File: config.mk
export PLATFORM = asap7
export DESIGN_NAME = dct_coeff_mult_pipe
export DESIGN_NICKNAME = d
export VERILOG_FILES = /design/src/rtl/dct_coeff_mult_pipe_pkg.sv /design/src/rtl/dct_coeff_mult_pipe_mult_lane.sv /design/src/rtl/dct_coeff_mult_pipe.sv
export SDC_FILE = /design/constraint.sdc
export NUM_CORES = 1
export LEC_CHECK = 0
export ABC_AREA = 1
export BUFFER_PORTS_ARGS = -buffer_cell BUFx2_ASAP7_75t_R
export CORE_MARGIN = 1.5
export CORE_UTILIZATION = 60
export CORNER = BC
export CTS_BUF_LIST = BUFx8_ASAP7_75t_R
export DETAILED_ROUTE_END_ITERATION = 10
export GPL_TIMING_DRIVEN = 0
export PLACE_DENSITY = 0.83
export SETUP_SLACK_MARGIN = 20.0
export SYNTH_ARGS = -nofsm -noshare
export SYNTH_HDL_FRONTEND = slang
export SYNTH_SLANG_ARGS = --single-unit
File: constraint.sdc
# times in ps, capacitances in fF
create_clock -name clk -period 900 [get_ports clk]
set_clock_uncertainty 20 [all_clocks]
set_input_delay 135 -clock clk [delete_from_list [all_inputs] [get_ports clk]]
set_output_delay 135 -clock clk [all_outputs]
set_load 5 [all_outputs]
File: src/rtl/dct_coeff_mult_pipe_pkg.sv
// Shared types for the DCT coefficient multiplier: the coefficient type, the fixed
// coefficient table, and small helpers used by the lane multiplier and the top level.
package dct_mult_pkg;

  localparam int unsigned COEFF_W = 8;
  localparam int unsigned N_COEFF = 7;

  typedef logic signed [COEFF_W-1:0] coeff_t;

  localparam coeff_t DCT_COEFF [N_COEFF] = '{
    8'sd64, 8'sd60, 8'sd56, 8'sd45, 8'sd36, 8'sd24, 8'sd12
  };

  // Indices past the table (only 7 with a 3-bit select) give a zero coefficient.
  function automatic coeff_t coeff_lookup(input logic [2:0] sel, input logic neg);
    coeff_t c;
    c = '0;
    if (32'(sel) < N_COEFF) c = DCT_COEFF[sel];
    return neg ? -c : c;
  endfunction

  // Largest positive value representable in a signed field of the given width.
  function automatic longint sat_to(input int unsigned width);
    return (longint'(1) <<< (width - 1)) - longint'(1);
  endfunction

endpackage

File: src/rtl/dct_coeff_mult_pipe_mult_lane.sv
// One lane of the DCT multiplier: approximation mask, signed multiply and saturation
// to the result width. Purely combinational; the top level owns all registers.
module mult_lane
  import dct_mult_pkg::*;
#(
  parameter int unsigned SIZE        = 8,
  parameter int unsigned SIZE_MULT   = SIZE + 6,
  parameter int unsigned APPROX_BITS = 0
) (
  input  logic [SIZE-1:0]      mcand_i,
  input  coeff_t               coeff_i,
  output logic [SIZE_MULT-1:0] result_o,
  output logic                 sat_o
);

  localparam int unsigned PW = SIZE + COEFF_W;
  localparam bit CLAMP = (SIZE_MULT < PW);
  localparam logic [SIZE-1:0] MASK = {SIZE{1'b1}} << APPROX_BITS;
  localparam logic signed [PW-1:0] HI = PW'(sat_to(SIZE_MULT));
  // Bitwise inverse of the positive limit is the negative limit in two's complement.
  localparam logic signed [PW-1:0] LO = ~HI;

  logic signed [SIZE-1:0] m;
  logic signed [PW-1:0]   prod;

  always_comb begin
    m    = $signed(mcand_i & MASK);
    prod = PW'(m) * PW'(coeff_i);
    if (CLAMP && (prod > HI)) begin
      result_o = SIZE_MULT'(HI);
      sat_o    = 1'b1;
    end else if (CLAMP && (prod < LO)) begin
      result_o = SIZE_MULT'(LO);
      sat_o    = 1'b1;
    end else begin
      result_o = SIZE_MULT'(prod);
      sat_o    = 1'b0;
    end
  end

endmodule

File: src/rtl/dct_coeff_mult_pipe.sv
// Pipelined multi-lane coefficient multiplier for the DCT datapath with valid/ready
// handshakes; every stage advances together whenever the output slot can move.
module dct_coeff_mult_pipe
  import dct_mult_pkg::*;
#(
  parameter int unsigned SIZE        = 8,
  parameter int unsigned SIZE_MULT   = SIZE + 6,
  parameter int unsigned LANES       = 1,
  parameter int unsigned PIPE_STAGES = 2,
  parameter int unsigned APPROX_BITS = 0
) (
  input  logic                         clk,
  input  logic                         rst_n,
  input  logic                         in_valid,
  output logic                         in_ready,
  input  logic [2:0]                   coeff_sel,
  input  logic                         coeff_neg,
  input  logic [LANES*SIZE-1:0]        mcand,
  output logic                         out_valid,
  input  logic                         out_ready,
  output logic [LANES*SIZE_MULT-1:0]   result,
  output logic [LANES-1:0]             sat
);

  logic                       adv;
  logic [PIPE_STAGES-1:0]     vld_q, vld_d;
  logic [LANES*SIZE-1:0]      lane_m;
  coeff_t                     lane_c;
  logic [LANES*SIZE_MULT-1:0] res_d, res_q;
  logic [LANES-1:0]           sat_d, sat_q;

  assign adv       = !out_valid || out_ready;
  assign in_ready  = adv;
  assign out_valid = vld_q[PIPE_STAGES-1];
  assign result    = res_q;
  assign sat       = sat_q;

  always_comb begin
    vld_d    = vld_q;
    vld_d[0] = in_valid;
    for (int unsigned i = 1; i < PIPE_STAGES; i++) vld_d[i] = vld_q[i-1];
  end

  always_ff @(posedge clk or negedge rst_n) begin
    if (!rst_n)   vld_q <= '0;
    else if (adv) vld_q <= vld_d;
  end

  // A single stage multiplies straight from the inputs; deeper pipes register operands first.
  if (PIPE_STAGES == 1) begin : g_merged
    assign lane_m = mcand;
    assign lane_c = coeff_lookup(coeff_sel, coeff_neg);
  end else begin : g_split
    logic [LANES*SIZE-1:0] op_m_q [PIPE_STAGES-1];
    coeff_t                op_c_q [PIPE_STAGES-1];

    always_ff @(posedge clk or negedge rst_n) begin
      if (!rst_n) begin
        for (int unsigned i = 0; i < PIPE_STAGES - 1; i++) begin
          op_m_q[i] <= '0;
          op_c_q[i] <= '0;
        end
      end else if (adv) begin
        op_m_q[0] <= mcand;
        op_c_q[0] <= coeff_lookup(coeff_sel, coeff_neg);
        for (int unsigned i = 1; i < PIPE_STAGES - 1; i++) begin
          op_m_q[i] <= op_m_q[i-1];
          op_c_q[i] <= op_c_q[i-1];
        end
      end
    end

    assign lane_m = op_m_q[PIPE_STAGES-2];
    assign lane_c = op_c_q[PIPE_STAGES-2];
  end

  for (genvar g = 0; g < LANES; g++) begin : g_lane
    mult_lane #(
      .SIZE        (SIZE),
      .SIZE_MULT   (SIZE_MULT),
      .APPROX_BITS (APPROX_BITS)
    ) u_lane (
      .mcand_i  (lane_m[g*SIZE +: SIZE]),
      .coeff_i  (lane_c),
      .result_o (res_d[g*SIZE_MULT +: SIZE_MULT]),
      .sat_o    (sat_d[g])
    );
  end

  always_ff @(posedge clk or negedge rst_n) begin
    if (!rst_n) begin
      res_q <= '0;
      sat_q <= '0;
    end else if (adv) begin
      res_q <= res_d;
      sat_q <= sat_d;
    end
  end

endmodule

==> flow_summary.json, run 1 <==
{
  "status": "finished clean",
  "fin_hold_ws_ps": 19.2,
  "die_x_um": 13.4,
  "globalRouteTotalUtil": 0.0777,
  "hold_viol": 0,
  "fin_tns_setup_ps": 0,
  "die_area_um2": 179,
  "crit_type": "flop to flop",
  "worst_setup_path_end_kind": "flop",
  "grt_pass1_vias": 4220,
  "die_h_um": 13.4,
  "overflow": 0,
  "final_core_util": 0.675,
  "fillers": 549,
  "holdCritPathClass": "flop to flop",
  "diodes": 0,
  "setup_viol": 0,
  "io_pins": 33,
  "drive_above_1_share": 0.292,
  "rows": 38,
  "ys_seq_elements": 33,
  "post-cts-setup-buffer-count": 0,
  "drtPass1Iterations": 3,
  "cts-root-buf": "BUFx8",
  "hpwl_um": 913,
  "synthCells": 538,
  "clock.fmax_ghz": 1.80,
  "syn_area_um2": 64.8,
  "cts.sinks": 33,
  "clock_latency_ps": 37,
  "synth.yosys.seq_area_share": 0.193,
  "path_max_fanout": 10,
  "vias": 4216,
  "drc": 0,
  "wl_um": 1060,
  "grt_pass1_wl_um": 1880,
  "cts_hold_buf": 0,
  "detail-route-antenna-nets": 0,
  "cp-start-kind": "flop",
  "cts_tree": "built",
  "synth.distinct_cells": 37,
  "port_buffers": 32,
  "cts_resized": 0,
  "max_cap_viol_count": 0,
  "fin_crit_sh": 0.618,
  "grt_max_degree": 34,
  "ys_top_cells_by_area": "DFFASRHQNx1 (19%), FAx1 (14%), NOR2x1 (10%)",
  "core_um2": 106,
  "syn2layout_area_growth_pct": 10.8,
  "cp.required_ps": 902,
  "syn_avg_cell_area_um2": 0.120,
  "clockBufferDepth": 2,
  "yosys.area.top_type": "DFFASRHQNx1",
  "cts_max_level": 2,
  "finalMaxSlewViolations": 0,
  "initial_core_util": 0.609,
  "nets": 671,
  "finalCriticalPeriod_ps": 556,
  "wl_per_cell_um": 1.55,
  "numCtsBuffers": 5,
  "relSlewSlack": 0.654,
  "place_area_um2": 70.7,
  "worstMarginPinSlew_ps": 111,
  "clk_pin_slew_ps": 13,
  "cp_data_arrival_time_ps": 558,
  "fin_area_um2": 71.8,
  "synth_top_area_share": 0.193,
  "rsz0062_at_grt": "no",
  "avgViaCountPerCell": 6.15,
  "drt_iter0_markers": 106,
  "yosys_warnings": 1,
  "gp_congestion": 0.535
}
synth_stat cells, drive strengths merged:
| cell | count |
|---|---|
| AOI22 | 2 |
| XOR2 | 37 |
| DFFASRHQN | 33 |
| OR2 | 5 |
| AND2 | 43 |
| AO21 | 24 |
| FA | 46 |
| OAI22 | 1 |
| XNOR2 | 3 |
| NAND2 | 28 |
| INV | 112 |
| BUF | 27 |
| AOI21 | 31 |
| OA21 | 8 |
| AO32 | 4 |
| OAI21 | 36 |
| MAJ | 1 |
| TIEHI | 1 |
| AO221 | 1 |
| NAND3 | 7 |
| AOI211 | 1 |
| NOR3 | 3 |
| AND3 | 3 |
| OR4 | 1 |
| NOR2 | 80 |
worst max-delay path: stages (launching register included):
cell and delay [ps]:
DFFASRHQNx1 42, BUFx6f 19, XNOR2x2 31, NAND2x1 19, INVx1 20, NOR2x1 18
INVx1 18, FAx1 53, FAx1 40, INVx1 13, FAx1 65, XOR2x2 41
AND2x2 16, AO21x1 16, XOR2x2 35, NOR2x1 13, OAI21x1 10, NAND2x2 16
BUFx12f 20, AOI21x1 9
placed cells by master (no fill, tap or decap), drive strengths merged:
| cell type | n |
|---|---|
| AO221 | 1 |
| FA | 46 |
| TIEHI | 33 |
| OAI21 | 36 |
| AOI211 | 1 |
| OR2 | 5 |
| NOR3 | 3 |
| AND3 | 3 |
| DFFASRHQN | 33 |
| AO21 | 24 |
| AOI21 | 31 |
| MAJ | 1 |
| OA21 | 8 |
| NAND3 | 7 |
| NOR2 | 80 |
| BUF | 64 |
| XNOR2 | 3 |
| INV | 115 |
| XOR2 | 37 |
| OR4 | 1 |
| AOI22 | 2 |
| AO32 | 4 |
| NAND2 | 28 |
| AND2 | 43 |
| OAI22 | 1 |
final timing paths:
check                      slack (ps)                end  cells after the start               from
max                               344         result[11]                     19  g_split.op_c_q[4]
min                                19         result[13]                      1         result[13]
max reg2reg                       344         result[11]                     19  g_split.op_c_q[4]
min reg2reg                        19         result[13]                      1         result[13]
max in group asynchronous         740  g_split.op_m_q[6]                      1              rst_n
min in group asynchronous          93          result[4]                      1              rst_n
layout make-up:
cell class	instances	area (um2)	share of cell area
buffer	27	2.93	0.0408
clock buffer	5	0.875	0.0122
clock inverter	3	0.204	0.00284
inverter	112	5.06	0.0704
multi-input combinational	365	44.3	0.616
sequential	33	12.5	0.174
tap	76	2.22	0.0309
tie	33	1.44	0.0201
timing repair buffer	32	2.33	0.0325
kinds of logic after synthesis:
group / count (synthesis) / share of synthesized area
AO/OA/AOI/OAI: 108 / 0.185
adder cells (fa/ha/maj): 47 / 0.147
buffers and inverters: 139 / 0.123
AND/OR/NAND/NOR: 170 / 0.252
XOR/XNOR: 40 / 0.0992
other: 1 / 0.000675
flip-flops: 33 / 0.193
sequential cells by signal, indices dropped and copies added, names as in the netlist:
name / cells
g_split.op_m_q: 8
result: 14
vld_q: 2
sat: 1
g_split.op_c_q: 8
per-stage QoR:
| stage | cells | setup WS, ps |
|---|---|---|
| floorplan | 570 | 385 |
| global placement | 678 | 353 |
| detailed placement | 678 | 348 |
| CTS | 686 | 346 |
| global route | 686 | 323 |
| finish | 686 | 344 |
metal layers:
metal | wire [um] | track usage
M2 | 354 | 0.158
M3 | 600 | 0.181
M4 | 89 | 0.0196
M5 | 18 | 0.0127
M6 | 0 | 0
M7 | 0 | 0
Power of run 1 is not shown: default switching activity piles up to over one toggle a cycle in this logic, so the estimate is an artifact.
==> run 2, diff against run 1 <==
CORE_UTILIZATION = 57   (was 60)
clock period = 450 ps   (was 900 ps; I/O delays follow)
==> run 2 against run 1 <==
- the run now ends with negative setup slack unresolved
- worst hold slack got worse by 0.16 ps
- cell count up 7.9%
- critical path depth increased by 4
- critical path type unchanged
- largest cell class unchanged
==> flow_summary.json, run 2 (synthesis gave the netlist of run 1 again) <==
{
  "cp_data_arrival_time_ps": 517,
  "numCtsBuffers": 5,
  "diodes": 0,
  "largest_reg_flops": 14,
  "wl_um": 1200,
  "vias": 4487,
  "finalCriticalPeriod_ps": 515,
  "cts_tree": "built",
  "fin_crit_sh": 1.14,
  "rsz0062_at_grt": "yes",
  "layout.cells.most_common": "INVx1",
  "max_cap_viol_count": 0,
  "drt_iter0_markers": 111,
  "cp.required_ps": 452,
  "gp_congestion": 0.566,
  "clock.fmax_ghz": 1.94,
  "nets": 723,
  "clockBufferDepth": 2,
  "die_h_um": 13.7,
  "worstRegToRegCells": 23,
  "die_area_um2": 187,
  "worst_setup_path_end_kind": "flop",
  "mostFrequentLayoutCells": "INVx1 (101), NOR2x1 (70), BUFx3 (50), FAx1 (46), AND2x2 (43)",
  "whs_path_depth": 1,
  "violations": "negative setup slack",
  "hold_viol": 0,
  "avgViaCountPerCell": 6.06,
  "overflow": 0,
  "finalMaxSlewViolations": 0,
  "die_x_um": 13.7,
  "relSlewSlack": 0.621,
  "register_area_um2": 12.5,
  "status": "complete, but fails checks",
  "cp-start-kind": "flop",
  "port_buffers": 32,
  "initial_core_util": 0.578,
  "fin_hold_ws_ps": 19.0,
  "core_um2": 112,
  "multi_input_area_um2": 44.7,
  "fillers": 514,
  "detail-route-antenna-nets": 0,
  "clk_pin_slew_ps": 12,
  "fin_area_um2": 77.8,
  "pre_cts_slack_ps": -87.9,
  "cts_hold_buf": 0,
  "drc": 0,
  "cts-root-buf": "BUFx8",
  "holdCritPathClass": "flop to flop",
  "setup_viol": 15,
  "globalRouteTotalUtil": 0.0806,
  "drtPass1Iterations": 4,
  "path_max_fanout": 6,
  "clock_latency_ps": 36,
  "fin_tns_setup_ps": -939,
  "wl_per_cell_um": 1.62,
  "rows": 39,
  "drive_above_1_share": 0.370,
  "postLayoutSetupSlackWorst_ps": -64.7,
  "grt_pass1_vias": 4452,
  "cts_max_level": 2,
  "place_area_um2": 71.0,
  "cts.sinks": 33,
  "grt_max_degree": 34,
  "crit_type": "flop to flop",
  "grt_pass1_wl_um": 1990,
  "io_pins": 33,
  "hpwl_um": 915,
  "worstMarginPinSlew_ps": 121,
  "syn2layout_area_growth_pct": 20.1
}
run 2: cell types whose count changed in the layout (fill, tap and decap cells not counted):
| cell | previous run | this run |
|---|---|---|
| BUFx4f | 3 | 1 |
| BUFx3 | 3 | 50 |
| NAND2x1 | 24 | 21 |
| INVx2 | 3 | 10 |
| INVx1 | 109 | 101 |
| BUFx2 | 47 | 40 |
| BUFx6f | 3 | 17 |
| BUFx12 | 0 | 1 |
| NAND2x2 | 4 | 7 |
| NOR2x2 | 6 | 10 |
| BUFx12f | 3 | 2 |
| INVx4 | 2 | 3 |
| NOR2x1 | 74 | 70 |
run 2: per-stage QoR:
step	util	instances
2_1_floorplan	-	570
3_3_place_gp	0.634	680
3_5_place_dp	0.634	680
4_1_cts	0.684	729
5_1_grt	0.695	740
6_report	0.695	740
run 2: critical path: stages (launching register included):
cell,delay [ps]
DFFASRHQNx1,46
BUFx6f,20
BUFx6f,15
NOR2x2,9
FAx1,34
INVx1,14
FAx1,35
INVx1,16
FAx1,35
INVx1,15
FAx1,42
INVx1,14
NAND2x1,14
NAND2x1,10
OA21x2,17
AO21x1,13
OA21x2,17
AO21x1,16
AO21x1,17
OAI21x1,17
NAND3x2,19
NAND2x2,14
BUFx6f,18
AOI21x1,9
run 2: per-layer routing:
metal / vias to the layer above / wire (um) / GRT usage
M1: 1731 / - / -
M7: - / 0 / 0
M5: 0 / 15 / 0.0115
M4: 21 / 119 / 0.0170
M6: 0 / 0 / 0
M3: 255 / 685 / 0.186
M2: 2480 / 376 / 0.172
run 2: final timing paths:
| path | from | endpoint | slack (ps) |
|---|---|---|---|
| worst max-delay path | g_split.op_c_q[3] | result[10] | -65 |
| max in group asynchronous | rst_n | g_split.op_c_q[7] | 356 |
| worst min-delay path | result[13] | result[13] | 19 |
| worst min register to register | result[13] | result[13] | 19 |
| worst max register to register | g_split.op_c_q[3] | result[10] | -65 |
| min in group asynchronous | rst_n | result[12] | 23 |
run 2: final cells by class:
cell class	count	area share
Multi-Input combinational cell	365	0.574
Clock inverter	3	0.00262
Tap cell	78	0.0292
Inverter	112	0.0669
Tie cell	33	0.0185
Timing Repair Buffer	84	0.0929
Sequential cell	33	0.161
Clock buffer	5	0.0112
Buffer	27	0.0438
run 2: repair_timing:
action,4_1_cts,5_1_grt
resized for setup,33,6
setup buffers,40,10
setup endpoints to repair,15,15
pin swaps,28,19
hold endpoints to repair,0,0
cloned,1,1
Power of run 2 is left out for the same reason.
==> run 3, diff against run 2 <==
GPL_TIMING_DRIVEN = not set   (was 0)
SYNTH_HIERARCHICAL = 1   (was not set)
SYNTH_MINIMUM_KEEP_SIZE = 0   (was not set)
==> run 3 against run 2 <==
- the run still ends with negative setup slack unresolved
- flip-flop and latch count stayed put
- synthesized cell count is 5.6% higher
- cell count is 11% higher
- critical path type unchanged
- critical endpoint is now result[9]
- largest cell class unchanged
==> flow_summary.json, run 3 <==
{
  "status": "complete, but fails checks",
  "violations": "negative setup slack",
  "hpwl_um": 1040,
  "setup_viol": 15,
  "grt_max_degree": 34,
  "layout.cells.most_common": "BUFx3",
  "io_pins": 33,
  "synth_top_area_share": 0.187,
  "crit_type": "flop to flop",
  "fin_crit_sh": 1.17,
  "wl_per_cell_um": 1.77,
  "die_area_um2": 192,
  "finalCriticalPeriod_ps": 528,
  "wl_um": 1460,
  "worstMarginPinSlew_ps": 115,
  "cts_tree": "built",
  "rows": 39,
  "pre_cts_slack_ps": -64.8,
  "grt_pass1_wl_um": 2340,
  "overflow": 0,
  "gp_congestion": 0.557,
  "ys_seq_elements": 33,
  "place_area_um2": 81.0,
  "clock.fmax_ghz": 1.89,
  "ys_top_cells_by_area": "DFFASRHQNx1 (19%), FAx1 (14%), AND2x2 (9.1%)",
  "drive_above_1_share": 0.442,
  "cts_max_level": 2,
  "syn_avg_cell_area_um2": 0.118,
  "mostFrequentLayoutCells": "BUFx3 (124), INVx1 (104), AND2x2 (67), NOR2x1 (47), FAx1 (46)",
  "cp-start-kind": "flop",
  "clock_latency_ps": 36,
  "yosysMostFrequentCell": "INVx1",
  "diodes": 0,
  "die_x_um": 13.8,
  "synth.yosys.seq_area_share": 0.187,
  "initial_core_util": 0.589,
  "drc": 0,
  "synth.distinct_cells": 35,
  "avgViaCountPerCell": 6.21,
  "yosys.area_share.adder": 0.142,
  "relSlewSlack": 0.640,
  "die_h_um": 13.8,
  "yosys_warnings": 33,
  "stdcell_count": 825,
  "synthCells": 568,
  "rsz0062_at_grt": "yes",
  "syn2layout_area_growth_pct": 25.9,
  "synth-simple-area-share": 0.282,
  "worst_setup_path_end_kind": "flop",
  "cts.sinks": 33,
  "yosys.area.top_type": "DFFASRHQNx1",
  "drtPass1Iterations": 3,
  "detail-route-antenna-nets": 0,
  "largest_reg_flops": 14,
  "finalMaxSlewViolations": 0,
  "globalRouteTotalUtil": 0.0908,
  "synth-xor-area-share": 0.0912,
  "nets": 808,
  "vias": 5121,
  "synthArstFlopShare": 1.00,
  "hold_viol": 0,
  "cts_hold_buf": 0,
  "final_core_util": 0.742,
  "synthTopCellsByCount": "INVx1 (115), AND2x2 (70), NOR2x1 (49)",
  "synth_compound_area_frac": 0.174,
  "core_um2": 114,
  "drt_iter0_markers": 71,
  "syn_area_um2": 67.0,
  "port_buffers": 32,
  "synth_comb_area_leader": "simple AND/OR/NAND/NOR gates",
  "cts-root-buf": "BUFx8",
  "synthFlopType": "DFFASRHQNx1",
  "max_cap_viol_count": 0,
  "cp.required_ps": 452,
  "grt_pass1_vias": 5113,
  "placed_cells": 800,
  "numCtsBuffers": 5,
  "fin_area_um2": 84.4,
  "cp_data_arrival_time_ps": 530,
  "postLayoutSetupSlackWorst_ps": -78.2,
  "clk_pin_slew_ps": 12,
  "clockBufferDepth": 2,
  "holdCritPathClass": "flop to flop",
  "path_max_fanout": 6
}
## run 3: layer usage
layer / vias up / track usage / routed length (um)
M1: 1917 / - / -
M2: 2845 / 0.168 / 436
M3: 309 / 0.227 / 857
M4: 50 / 0.0225 / 118
M5: 0 / 0.0145 / 48
M6: 0 / 0 / 0
M7: - / 0 / 0
## run 3: cell type report
| type | count | area [um2] |
|---|---|---|
| sequential | 33 | 12.5 |
| multi-input combinational | 388 | 46.7 |
| tie | 33 | 1.44 |
| timing repair buffer | 167 | 14.8 |
| clock inverter | 2 | 0.117 |
| clock buffer | 6 | 1.05 |
| fill | 444 | 29.4 |
| inverter | 118 | 5.50 |
| tap | 78 | 2.27 |
## run 3: final timing paths
check | cells after the start | slack [ps] | start | to
worst min register to register | 1 | 20 | vld_q[0] | vld_q[1]
min in group asynchronous | 1 | 26 | rst_n | result[10]
worst max-delay path | 24 | -78 | g_split.op_m_q[3] | result[9]
max in group asynchronous | 1 | 357 | rst_n | g_split.op_c_q[4]
worst min-delay path | 1 | 20 | vld_q[0] | vld_q[1]
worst max register to register | 24 | -78 | g_split.op_m_q[3] | result[9]
## run 3: cells by family after synthesis
logic type / after synthesis
AOI/OAI and AO/OA: 108
xor gates and xnor gates: 38
adders and majority gates: 47
buffers and inverters: 146
DFF: 33
other: 1
and+or+nand+nor: 195
## run 3: repair_timing
action,CTS,global route
gates cloned,1,0
setup buffers,12,4
pin swaps,37,14
endpoints found under the setup margin,15,15
resized for setup,15,6
## run 3: stage by stage
| step | TNS (ps) | hold slack (ps) |
|---|---|---|
| 2_1_floorplan | -1077 | 17.5 |
| 3_3_place_gp | -785 | 19.2 |
| 3_5_place_dp | -943 | 20.6 |
| 4_1_cts | -921 | 20.1 |
| 5_1_grt | -1506 | 21.8 |
| 6_report | -1133 | 20.3 |
## run 3: worst max-delay path, stage by stage, from the launching register on
cell	delay, ps
DFFASRHQNx1	42
INVx2	16
BUFx6f	17
AND2x2	16
FAx1	34
INVx1	17
FAx1	33
INVx1	14
FAx1	33
INVx1	14
FAx1	40
BUFx3	18
NOR2x1	9
INVx1	8
OA211x2	28
AOI21x1	12
AO21x1	17
AO21x1	17
AO21x1	17
OAI21x1	11
NAND2x2	14
OAI21x1	16
BUFx6f	22
NAND2x2	8
AO21x1	14
Power of run 3 is left out for the same reason.
